===== config.mk =====
export PLATFORM = asap7
export DESIGN_NAME = pwm_setpoint_ramp
export DESIGN_NICKNAME = d
export VERILOG_FILES = /design/src/rtl/pwm_setpoint_ramp.sv
export SDC_FILE = /design/constraint.sdc
export NUM_CORES = 1
export LEC_CHECK = 0
export BUFFER_PORTS_ARGS = -buffer_cell BUFx3_ASAP7_75t_R
export CAP_MARGIN = 10
export CORE_MARGIN = 3
export CORE_UTILIZATION = 59
export CORNER = BC
export DETAILED_ROUTE_END_ITERATION = 8
export GPL_TIMING_DRIVEN = 0
export PLACE_DENSITY_LB_ADDON = 0.25
export SLEW_MARGIN = 10
export SYNTH_ARGS = -nofsm -noshare
export SYNTH_HDL_FRONTEND = slang
export SYNTH_SLANG_ARGS = --single-unit

===== constraint.sdc =====
# times in ps, capacitances in fF
create_clock -name clk -period 390 [get_ports clk]
set_clock_uncertainty 15 [all_clocks]
set_input_delay 78 -clock clk [delete_from_list [all_inputs] [get_ports clk]]
set_output_delay 78 -clock clk [all_outputs]
set_load 3 [all_outputs]

===== src/rtl/pwm_setpoint_ramp.sv =====
// Slew-rate limiter feeding the PWM modulator setpoint.
// Moves toward an accepted target by at most STEP every TICKS_PER_STEP periods.
module pwm_setpoint_ramp #(
    parameter int MOD_WIDTH      = 8,
    parameter int STEP           = 1,
    parameter int TICKS_PER_STEP = 1,
    parameter int RESET_VALUE    = 0
) (
    input  logic                 clk,
    input  logic                 rst,
    input  logic [MOD_WIDTH-1:0] target,
    input  logic                 target_valid,
    output logic                 target_ready,
    input  logic                 period_tick,
    output logic [MOD_WIDTH-1:0] mod_setpoint,
    output logic                 busy,
    output logic                 done
);

    localparam int PW = (TICKS_PER_STEP > 1) ? $clog2(TICKS_PER_STEP) : 1;
    localparam logic [PW-1:0]        LAST   = PW'(TICKS_PER_STEP - 1);
    localparam logic [MOD_WIDTH:0]   STEP_W = (MOD_WIDTH+1)'(STEP);
    localparam logic [MOD_WIDTH-1:0] RST_W  = MOD_WIDTH'(RESET_VALUE);

    typedef enum logic {S_IDLE, S_RAMP} state_t;

    state_t               r_state;
    state_t               w_state_next;
    logic [MOD_WIDTH-1:0] r_setpoint;
    logic [MOD_WIDTH-1:0] r_target;
    logic [MOD_WIDTH-1:0] w_next_sp;
    logic [PW-1:0]        r_presc;
    logic                 r_tick_d;
    logic                 r_done;
    logic                 w_rise;
    logic                 w_accept;
    logic                 w_step;
    logic                 w_up;
    logic                 w_ready;
    logic                 w_busy;
    logic [MOD_WIDTH:0]   w_diff;
    logic [MOD_WIDTH:0]   w_delta;

    assign w_rise   = period_tick & ~r_tick_d;
    assign w_accept = target_valid & w_ready;
    assign w_step   = w_busy & w_rise & (r_presc == LAST);

    // Extra bit keeps the difference and the move free of wrap-around.
    assign w_up    = r_target > r_setpoint;
    assign w_diff  = w_up ? ({1'b0, r_target} - {1'b0, r_setpoint})
                          : ({1'b0, r_setpoint} - {1'b0, r_target});
    assign w_delta = (w_diff > STEP_W) ? STEP_W : w_diff;
    assign w_next_sp = MOD_WIDTH'(w_up ? ({1'b0, r_setpoint} + w_delta)
                                       : ({1'b0, r_setpoint} - w_delta));

    always_ff @(posedge clk or posedge rst) begin
        if (rst) begin
            r_state <= S_IDLE;
        end else begin
            r_state <= w_state_next;
        end
    end

    always_comb begin
        w_state_next = r_state;
        unique case (r_state)
            S_IDLE: begin
                if (target_valid && (target != r_setpoint)) begin
                    w_state_next = S_RAMP;
                end
            end
            S_RAMP: begin
                if (w_step && (w_next_sp == r_target)) begin
                    w_state_next = S_IDLE;
                end
            end
        endcase
    end

    always_comb begin
        w_ready = 1'b0;
        w_busy  = 1'b0;
        unique case (r_state)
            S_IDLE: w_ready = 1'b1;
            S_RAMP: w_busy  = 1'b1;
        endcase
    end

    // A tick seen in the accept cycle only clears the prescaler.
    always_ff @(posedge clk or posedge rst) begin
        if (rst) begin
            r_setpoint <= RST_W;
            r_target   <= RST_W;
            r_presc    <= '0;
            r_tick_d   <= 1'b0;
            r_done     <= 1'b0;
        end else begin
            r_tick_d <= period_tick;
            r_done   <= 1'b0;
            if (w_accept) begin
                r_target <= target;
                r_presc  <= '0;
                if (target == r_setpoint) begin
                    r_done <= 1'b1;
                end
            end else if (w_busy && w_rise) begin
                if (r_presc == LAST) begin
                    r_presc    <= '0;
                    r_setpoint <= w_next_sp;
                    if (w_next_sp == r_target) begin
                        r_done <= 1'b1;
                    end
                end else begin
                    r_presc <= r_presc + PW'(1);
                end
            end
        end
    end

    assign target_ready = w_ready;
    assign busy         = w_busy;
    assign done         = r_done;
    assign mod_setpoint = r_setpoint;

endmodule


# ---- Yosys cells after proc, flatten, opt, wreduce, memory -nomap -nowiden
# Cells that the tools add are included.
dict set report word_totals {
  out_inout_bits 11
  regBits 20
  word_cells 45
}
dict set report op_classes {
  magnitude_cmp 2
  add_sub_neg 5
  reduce_logical 5
  eq_ne 3
  mux 16
  bitwise 8
}
# cell n
set op_table {}
lappend op_table {{8-bit by 8-bit subtractor with 9-bit output} 2}
lappend op_table {{8-bit equality test} 2}
lappend op_table {{8-bit two-way mux} 2}
lappend op_table {{1-bit two-way mux} 12}
lappend op_table {{9-bit by 1-bit greater-than comparator with 1-bit output (second input constant)} 1}
lappend op_table {{9-bit two-way mux} 1}
lappend op_table {{8-bit adder} 1}
lappend op_table {{8-bit greater-than comparator} 1}
lappend op_table {{8-bit != test} 1}
lappend op_table {{8-bit subtractor} 1}
lappend op_table {{1-bit AND} 4}
lappend op_table {{1-bit NOT} 4}
lappend op_table {{1-bit logical AND} 3}
lappend op_table {{3-bit AND reduction} 1}
lappend op_table {{1-bit case mux with 2 select lines} 1}
lappend op_table {{2-bit nonzero test} 1}
lappend op_table {{1-bit adder (second input constant)} 1}

# ---- Longest topological paths before layout
# Gate-level depths: netlist of run 1.
dict set report depth {
  ltp_word 11
  mapped_depth 15
}

# ---- Worst setup path before layout of run 1
# No wires, ideal clock.
dict set report synth_timing {
  path_kind {reg-to-reg}
  start {reg r_setpoint[0], in the netlist mod_setpoint[0]}
  end {reg r_setpoint[6], in the netlist mod_setpoint[6]}
  path_stages_with_launch 15
  setup_ps 15.2
  arrival_ps 334.4
  path_buffers 2
  setup_slack_ps 25.4
  period_less_slack_ps 364.6
  path_cell_list {DFFASRHQNx1 INVx1 OR2x2 BUFx2 FAx1 MAJx2 OA211x2 OA21x2 INVx3 BUFx4f FAx1 OR4x1 OR3x1 AO21x1 XNOR2x1}
}
dict set report synth_via {
  elab_chain_len 6
}
# item line
set synth_rtl {}
lappend synth_rtl {{start: declaration} 29} ;# logic [MOD_WIDTH-1:0] r_setpoint;
lappend synth_rtl {{start signal: assignment} 109} ;# r_setpoint <= w_next_sp;
lappend synth_rtl {{8-bit by 8-bit subtractor with 9-bit output (tied with other cells)} 51} ;# : ({1'b0, r_setpoint} - {1'b0, r_target});
lappend synth_rtl {{9-bit two-way mux} 50} ;# assign w_diff = w_up ? ({1'b0, r_target} - {1'b0, r_setpoint})
lappend synth_rtl {{9-bit by 1-bit greater-than comparator with 1-bit output} 52} ;# assign w_delta = (w_diff > STEP_W) ? STEP_W : w_diff;
lappend synth_rtl {{8-bit two-way mux} 52}
lappend synth_rtl {{8-bit subtractor / 8-bit adder (equally long branches)} {54, 53}}
lappend synth_rtl {{8-bit two-way mux (*)} 53} ;# assign w_next_sp = MOD_WIDTH'(w_up ? ({1'b0, r_setpoint} + w_delta)
# Mark *: on every way between the ends. The rest lies on a longest branch, timed or not.
# A chain may end at the register's enable or synchronous reset.

# ---- Worst setup path in the final report of run 1
dict set report layout_timing {
  start {reg r_setpoint[1], in the netlist mod_setpoint[1]}
  end {reg r_setpoint[6], in the netlist mod_setpoint[6]}
}
# The elaborated chain is that of the path after synthesis.

==> results.txt, run 1 <==
----------------------------------------------------
[Clock tree]
  Clock H-tree levels ... 1
  CTS max path bufs ... 2
  TritonCTS clock tree ... done
  Clock latency on the worst-skew pair ... 34 ps
  Clock slew seen by the registers of the worst setup and hold paths ... 24 ps
  Number of gates resized after CTS ... 0
  Clock net sink count ... 19
  TritonCTS Buffers ... 3
  CTS Root Buffer Type ... BUFx2_ASAP7_75t_R

[GRT]
  GR M4 Demand/Resource ... 1.98%
  Most used routing layer ... M2
  First-pass GRT wire length ... 867 um
  Vias in the first global route ... 1798
  Pin count of the biggest net entering global routing ... 20
  Grt ovf ... 0
  M3 track demand over resource in global routing ... 8.06%
  Total global routing track utilization ... 4.01%
  Global-route track usage on M2 ... 8.43%

[Cells and area]
  Synthesis-to-finish area growth ... 16.6%
  Cell Count, Final, Fillers Out ... 304
  Most common cell after layout, fill and taps aside ... BUFx3_ASAP7_75t_R
  Count of nets after finishing ... 272
  Highest-count cells in the layout ignoring fill and taps ... BUFx3_ASAP7_75t_R (29), NAND2x1_ASAP7_75t_R (20), OA21x2_ASAP7_75t_R (19), DFFASRHQNx1_ASAP7_75t_R (19), TIEHIx1_ASAP7_75t_R (19)
  N_diodes ... 0
  Share of layout cells above drive strength 1 ... 47.3%

[Worst setup path]
  Timing startpoint of the critical path ... mod_setpoint[1]$_DFFE_PP0P_
  Nature of the critical path startpoint ... flip-flop
  Data required time of the worst path ... 396 ps
  Setup CP Type ... flip-flop to flip-flop
  Crit path to ... mod_setpoint[6]$_DFFE_PP0P_
  Origin of the critical flop-to-flop path ... mod_setpoint[1]$_DFFE_PP0P_
  Critical path peak fanout ... 10
  Arrival time of the worst setup path ... 383 ps
  Worst setup EP type ... flip-flop
  Reg2reg setup slack ... 13 ps
  Reg-to-reg critical path endpoint ... mod_setpoint[6]$_DFFE_PP0P_
  Length in cells of the worst reg-to-reg path ... 13

[Yosys]
  Register area share after synthesis ... 26.1%
  Cell area after synthesis ... 27.6 um2
  FFs w/ async S/R, synth ... 100%
  Total of flip-flops plus latches after synthesis ... 19
  Gate count of the mapped netlist ... 210
  Synth Area per Inst ... 0.131 um2
  Count of yosys warnings during synthesis ... 1
  Number of library cell types mapped by synthesis ... 37
  Predominant post-synthesis flop cell ... DFFASRHQNx1_ASAP7_75t_R

[Place]
  Routability congestion estimate ... 0.528
  HPWL Detailed ... 451 um
  Worst slack at placement ... 12.0 ps
  Cells after DPL ... 298
  Number of port buffers ... 22

[Power and ir drop]
  Leak ... 20.3 nW
  Power after layout ... 1.05 mW
  Cell area power density ... 32700 nW/um2
  Peak supply drop ... 6.02 mV

[Routing]
  Total wirelength of the detailed-routed design ... 542 um
  DRC violation total after the first TritonRoute iteration ... 70
  DR vias/cell ... 6.60
  Number of iterations in the first detailed-routing pass ... 3
  Total via count in the routed design ... 2007
  DRC errors left ... 0
  Average wire per standard cell ... 1.78 um
  Number of antenna-violating nets in the routed design ... 0

[Die]
  Total die area ... 165 um2
  Initial standard-cell utilization of the core ... 62.5%
  Die width ... 12.8 um
  Area inside the core boundary ... 44.1 um2
  Die boundary height ... 12.8 um
  Boundary pin count ... 23
  Number of placement rows ... 24

[Outcome]
  Outcome ... completed

[STA]
  Final count of negative-setup-slack endpoints ... 0
  Smallest setup slack after layout ... 13.4 ps
  Final period util ... 96.6%
  Summed negative setup slack over all endpoints ... 0 ps
  Setup repair after global routing missed its margin ... false
  Tightest slew margin relative to the limit ... 63.1%
  Final Max Slew Viols ... 0
  Min Clock Period, post-route ... 377 ps
  Final Hold Viols ... 0
  Transition time of the tightest slew-check pin ... 118 ps
  FMAX ... 2660 MHz

[Flow run]
  Count of maximum capacitance violations ... 0

[Min path]
  Min-Delay Path Class ... primary input to flip-flop
  Startpoint of the tightest hold check path ... period_tick

----------------------------------------------------
sequential cells by signal, summed over array words and instances (netlist names):
register	count
done	1
r_tick_d	1
r_target	8
mod_setpoint	8
r_state	1
worst max-delay path: stages, from the launching register on:
cell and delay, ps:
DFFASRHQNx1_ASAP7_75t_R 52, BUFx2_ASAP7_75t_R 30, INVx2_ASAP7_75t_R 20, FAx1_ASAP7_75t_R 21, MAJx2_ASAP7_75t_R 26, OA211x2_ASAP7_75t_R 26
OA21x2_ASAP7_75t_R 28, INVx3_ASAP7_75t_R 13, BUFx4f_ASAP7_75t_R 21, FAx1_ASAP7_75t_R 24, OR4x1_ASAP7_75t_R 34, OR3x1_ASAP7_75t_R 21
AO21x1_ASAP7_75t_R 18, XNOR2x1_ASAP7_75t_R 9
metal layers:
| metal | part of all wire (%) | vias to the layer above | routed length (um) |
|---|---|---|---|
| M3 | 49 | 106 | 266 |
| M5 | 2.4 | 0 | 13 |
| M4 | 12 | 15 | 66 |
| M6 | 0 | 0 | 0 |
| M7 | 0 | - | 0 |
| M1 | - | 772 | - |
| M2 | 36 | 1114 | 196 |
worst min path at each step:
stage / to / slack, ps / depth (start not counted)
2_1_floorplan: mod_setpoint[7]$_DFFE_PP0P_ / 35 / 2
3_3_place_gp: mod_setpoint[7]$_DFFE_PP0P_ / 36 / 2
3_5_place_dp: mod_setpoint[7]$_DFFE_PP0P_ / 39 / 2
4_1_cts: r_tick_d$_DFF_PP0_ / 26 / 1
5_1_grt: r_tick_d$_DFF_PP0_ / 25 / 1
6_report: r_tick_d$_DFF_PP0_ / 27 / 1
synthesized netlist by cell type, types with 3 or more instances:
cell | instances | area [um2]
FAx1_ASAP7_75t_R | 3 | 0.612
MAJx2_ASAP7_75t_R | 7 | 0.919
AO21x1_ASAP7_75t_R | 11 | 0.962
INVx1_ASAP7_75t_R | 18 | 0.787
DFFASRHQNx1_ASAP7_75t_R | 19 | 7.20
XNOR2x1_ASAP7_75t_R | 4 | 0.700
OAI21x1_ASAP7_75t_R | 3 | 0.350
XNOR2x2_ASAP7_75t_R | 11 | 1.76
AND2x2_ASAP7_75t_R | 10 | 0.875
OR4x1_ASAP7_75t_R | 9 | 0.919
BUFx3_ASAP7_75t_R | 5 | 0.437
AND4x1_ASAP7_75t_R | 6 | 0.612
XOR2x2_ASAP7_75t_R | 18 | 2.89
AND3x1_ASAP7_75t_R | 8 | 0.700
OA21x2_ASAP7_75t_R | 19 | 1.94
BUFx2_ASAP7_75t_R | 5 | 0.365
NAND2x1_ASAP7_75t_R | 20 | 1.75
OA211x2_ASAP7_75t_R | 6 | 0.700
INVx2_ASAP7_75t_R | 3 | 0.175
layout make-up:
class	count	area (um2)
clock buffer	4	0.292
inverter	23	1.11
sequential	19	7.20
tap	48	1.40
buffer	13	1.18
timing repair buffer	24	2.10
fill	250	12.0
multi-input combinational	154	18.0
tie	19	0.831
power breakdown:
part	switching (mW)	leakage, nW	internal, mW	total [mW]
clock	0.0226	0.174	0.0137	0.0363
combinational	0.384	17.8	0.480	0.863
sequential	0.0328	2.31	0.119	0.152
cells by family after synthesis:
kind of cell | count (synthesis) | synth area share [%]
and+or+nand+nor | 62 | 21.0
AOI/OAI and AO/OA | 49 | 19.5
buffers and inverters | 36 | 8.31
xor gates and xnor gates | 33 | 19.4
DFF | 19 | 26.1
adders and majority gates | 10 | 5.56
other | 1 | 0.159
repair_timing:
item,CTS,global route
hold buffers,0,0
endpoints found under the setup margin,0,1
setup buffers,0,2
per-stage QoR:
stage | cell area [um2] | utilization [%] | hold slack (ps)
5_1_grt | 32.1 | 72.9 | 25.0
6_report | 32.1 | 72.9 | 26.8
3_5_place_dp | 31.7 | 71.8 | 38.5
2_1_floorplan | 28.3 | - | 34.9
3_3_place_gp | 31.7 | 71.8 | 36.2
4_1_cts | 32.0 | 72.5 | 26.2
Note: power is estimated with default switching activity, not from simulation.
==> run 2, diff against run 1 <==
==> constraint.sdc (replaced) <==
# times in ps, capacitances in fF
create_clock -name clk -period 390 [get_ports clk]
set_clock_uncertainty 15 [all_clocks]
set_input_delay 39 -clock clk [delete_from_list [all_inputs] [get_ports clk]]
set_output_delay 39 -clock clk [all_outputs]
set_load 3 [all_outputs]
==> results.txt, run 2 (synthesis gave the netlist of run 1 again) <==
----------------------------------------------------
[Min path]
  Min-Delay Path Class ... primary input to flip-flop

[Worst setup path]
  Buffer and inverter count on the worst path ... 4 (unchanged)
  Reg2reg setup slack ... 14 ps (about the same)
  Data required time of the worst path ... 397 ps (about the same)
  Critical-path cell list ... BUFx2, INVx2, FAx1, MAJx2, OA211x2, OA21x2, INVx3, BUFx4f, FAx1, OR4x1, OR3x1, AO21x1, XNOR2x1
  Setup CP Type ... flip-flop to flip-flop
  Worst setup EP type ... flip-flop
  Slowest cell on the critical path ... DFFASRHQNx1_ASAP7_75t_R
  Nature of the critical path startpoint ... flip-flop
  Critical path peak fanout ... 10 (unchanged)
  Largest stage delay on the critical path ... 52 ps (about the same)
  Largest delay share family, worst path ... buffers and inverters
  Most frequent cell on the critical path ... FAx1_ASAP7_75t_R
  Arrival time of the worst setup path ... 383 ps (about the same)

[Die]
  Die width ... 12.8 um (unchanged)
  Initial standard-cell utilization of the core ... 62.5% (unchanged)
  Total die area ... 165 um2 (unchanged)
  Area inside the core boundary ... 44.1 um2 (unchanged)
  Die boundary height ... 12.8 um (unchanged)
  Boundary pin count ... 23 (unchanged)
  Number of placement rows ... 24 (unchanged)

[STA]
  Final Hold Viols ... 0 (unchanged)
  Setup repair after global routing missed its margin ... false
  Final period util ... 96.5% (about the same)
  Tightest slew margin relative to the limit ... 63.5% (+0.34 points)
  Final Max Slew Viols ... 0 (unchanged)
  Transition time of the tightest slew-check pin ... 117 ps (-1.10 ps)
  Final count of negative-setup-slack endpoints ... 0 (unchanged)
  Min Clock Period, post-route ... 376 ps (-0.230 ps)
  FMAX ... 2660 MHz (about the same)
  Summed negative setup slack over all endpoints ... 0 ps (unchanged)

[Routing]
  DRC violation total after the first TritonRoute iteration ... 69 (-1.4%)
  Number of iterations in the first detailed-routing pass ... 4 (+1)
  DR vias/cell ... 6.65 (+0.68%)
  Average wire per standard cell ... 1.79 um (+0.45%)
  Total wirelength of the detailed-routed design ... 548 um (+1.1%)
  Total via count in the routed design ... 2034 (+1.3%)
  Number of antenna-violating nets in the routed design ... 0 (unchanged)
  DRC errors left ... 0 (unchanged)

[GRT]
  Pin count of the biggest net entering global routing ... 20 (unchanged)
  Total global routing track utilization ... 4.04% (+0.033 points)
  Grt ovf ... 0 (unchanged)
  Vias in the first global route ... 1816 (+1.0%)
  First-pass GRT wire length ... 873 um (+0.69%)

[Place]
  Area after detailed placement ... 31.7 um2 (unchanged)
  Routability congestion estimate ... 0.528 (unchanged)
  HPWL Detailed ... 451 um (unchanged)
  Number of port buffers ... 22 (unchanged)

[Cells and area]
  N_diodes ... 0 (unchanged)
  Filler cells ... 247 (-1.2%)
  Post-layout instance area ... 32.3 um2 (+0.45%)
  Most common cell after layout, fill and taps aside ... BUFx3_ASAP7_75t_R
  Highest-count cells in the layout ignoring fill and taps ... BUFx3_ASAP7_75t_R (29), NAND2x1_ASAP7_75t_R (20), OA21x2_ASAP7_75t_R (19), DFFASRHQNx1_ASAP7_75t_R (19), TIEHIx1_ASAP7_75t_R (19)
  Count of nets after finishing ... 274 (+0.74%)
  Share of layout cells above drive strength 1 ... 47.7% (+0.41 points)
  Synthesis-to-finish area growth ... 17.1%

[Clock tree]
  Clock slew seen by the registers of the worst setup and hold paths ... 24 ps (about the same)
  CTS Root Buffer Type ... BUFx2_ASAP7_75t_R
  Clock H-tree levels ... 1 (unchanged)
  Clock net sink count ... 19 (unchanged)
  TritonCTS clock tree ... done
  CTS max path bufs ... 2 (unchanged)
  Clock latency on the worst-skew pair ... 34 ps (about the same)
  TritonCTS Buffers ... 3 (unchanged)

[Power and ir drop]
  Leak ... 20.3 nW (+0.43%)
  Peak supply drop ... 6.03 mV (+0.24%)
  Cell area power density ... 32600 nW/um2 (-0.35%)

[Flow run]
  Count of maximum capacitance violations ... 0 (unchanged)

[Outcome]
  Outcome ... completed

----------------------------------------------------
==> run 2: cell count changes in the layout (fill, tap and decap cells not counted) <==
cell,change
BUFx2_ASAP7_75t_R,+2
==> run 2: per-stage QoR <==
step                      cells  total power [mW]  setup slack (ps)  utilization [%]  hold slack [ps]
after global routing        306              1.09              4.21             73.2             1.11
after CTS                   304              1.05              8.18             72.8             2.03
after floorplan             228             0.920              25.4                -             14.0
after global placement      298              1.00              13.7             71.8             26.5
after detailed placement    298              1.01              12.0             71.8             26.6
final                       306              1.05              13.6             73.2             2.15
==> run 2: worst paths after layout <==
path | start | to | cells past startpoint
worst min register to register | mod_setpoint[7]$_DFFE_PP0P_ | mod_setpoint[7]$_DFFE_PP0P_ | 2
worst min-delay path | target[1] | r_target[1]$_DFFE_PP0P_ | 2
min in group asynchronous | rst | r_target[7]$_DFFE_PP0P_ | 2
worst max register to register | mod_setpoint[1]$_DFFE_PP0P_ | mod_setpoint[6]$_DFFE_PP0P_ | 13
worst max-delay path | mod_setpoint[1]$_DFFE_PP0P_ | mod_setpoint[6]$_DFFE_PP0P_ | 13
max in group asynchronous | rst | r_target[2]$_DFFE_PP0P_ | 2
==> run 2: where the power goes <==
part           switching (mW)  leakage (nW)  total (mW)  internal (mW)
clock network          0.0226         0.174      0.0364         0.0137
logic                   0.384          17.9       0.864          0.480
registers              0.0329          2.31       0.152          0.119
total                   0.440          20.3        1.05          0.612
==> run 2: cell type report <==
cell class	instances	area, um2	share of cell area [%]
Tie cell	19	0.831	2.57
Clock buffer	4	0.292	0.903
Timing Repair Buffer	26	2.25	6.96
Tap cell	48	1.40	4.34
Inverter	23	1.11	3.43
Buffer	13	1.18	3.66
Multi-Input combinational cell	154	18.0	55.8
Sequential cell	19	7.20	22.3
==> run 2: repair_timing <==
| item | 4_1_cts | 5_1_grt |
|---|---|---|
| setup buffers | 0 | 2 |
| hold endpoints to repair | 1 | 0 |
| setup endpoints to repair | 0 | 1 |
| resized for setup | 0 | 0 |
| hold buffers | 2 | 0 |
==> run 2: routing by layer <==
metal,routed length (um),share of wire (%),vias up,global-route usage [%]
M1,-,-,776,-
M6,0,0,0,0
M7,0,0,-,0
M2,197,36,1125,8.49
M4,69,13,15,1.98
M3,268,49,118,8.15
M5,14,2.6,0,0.909
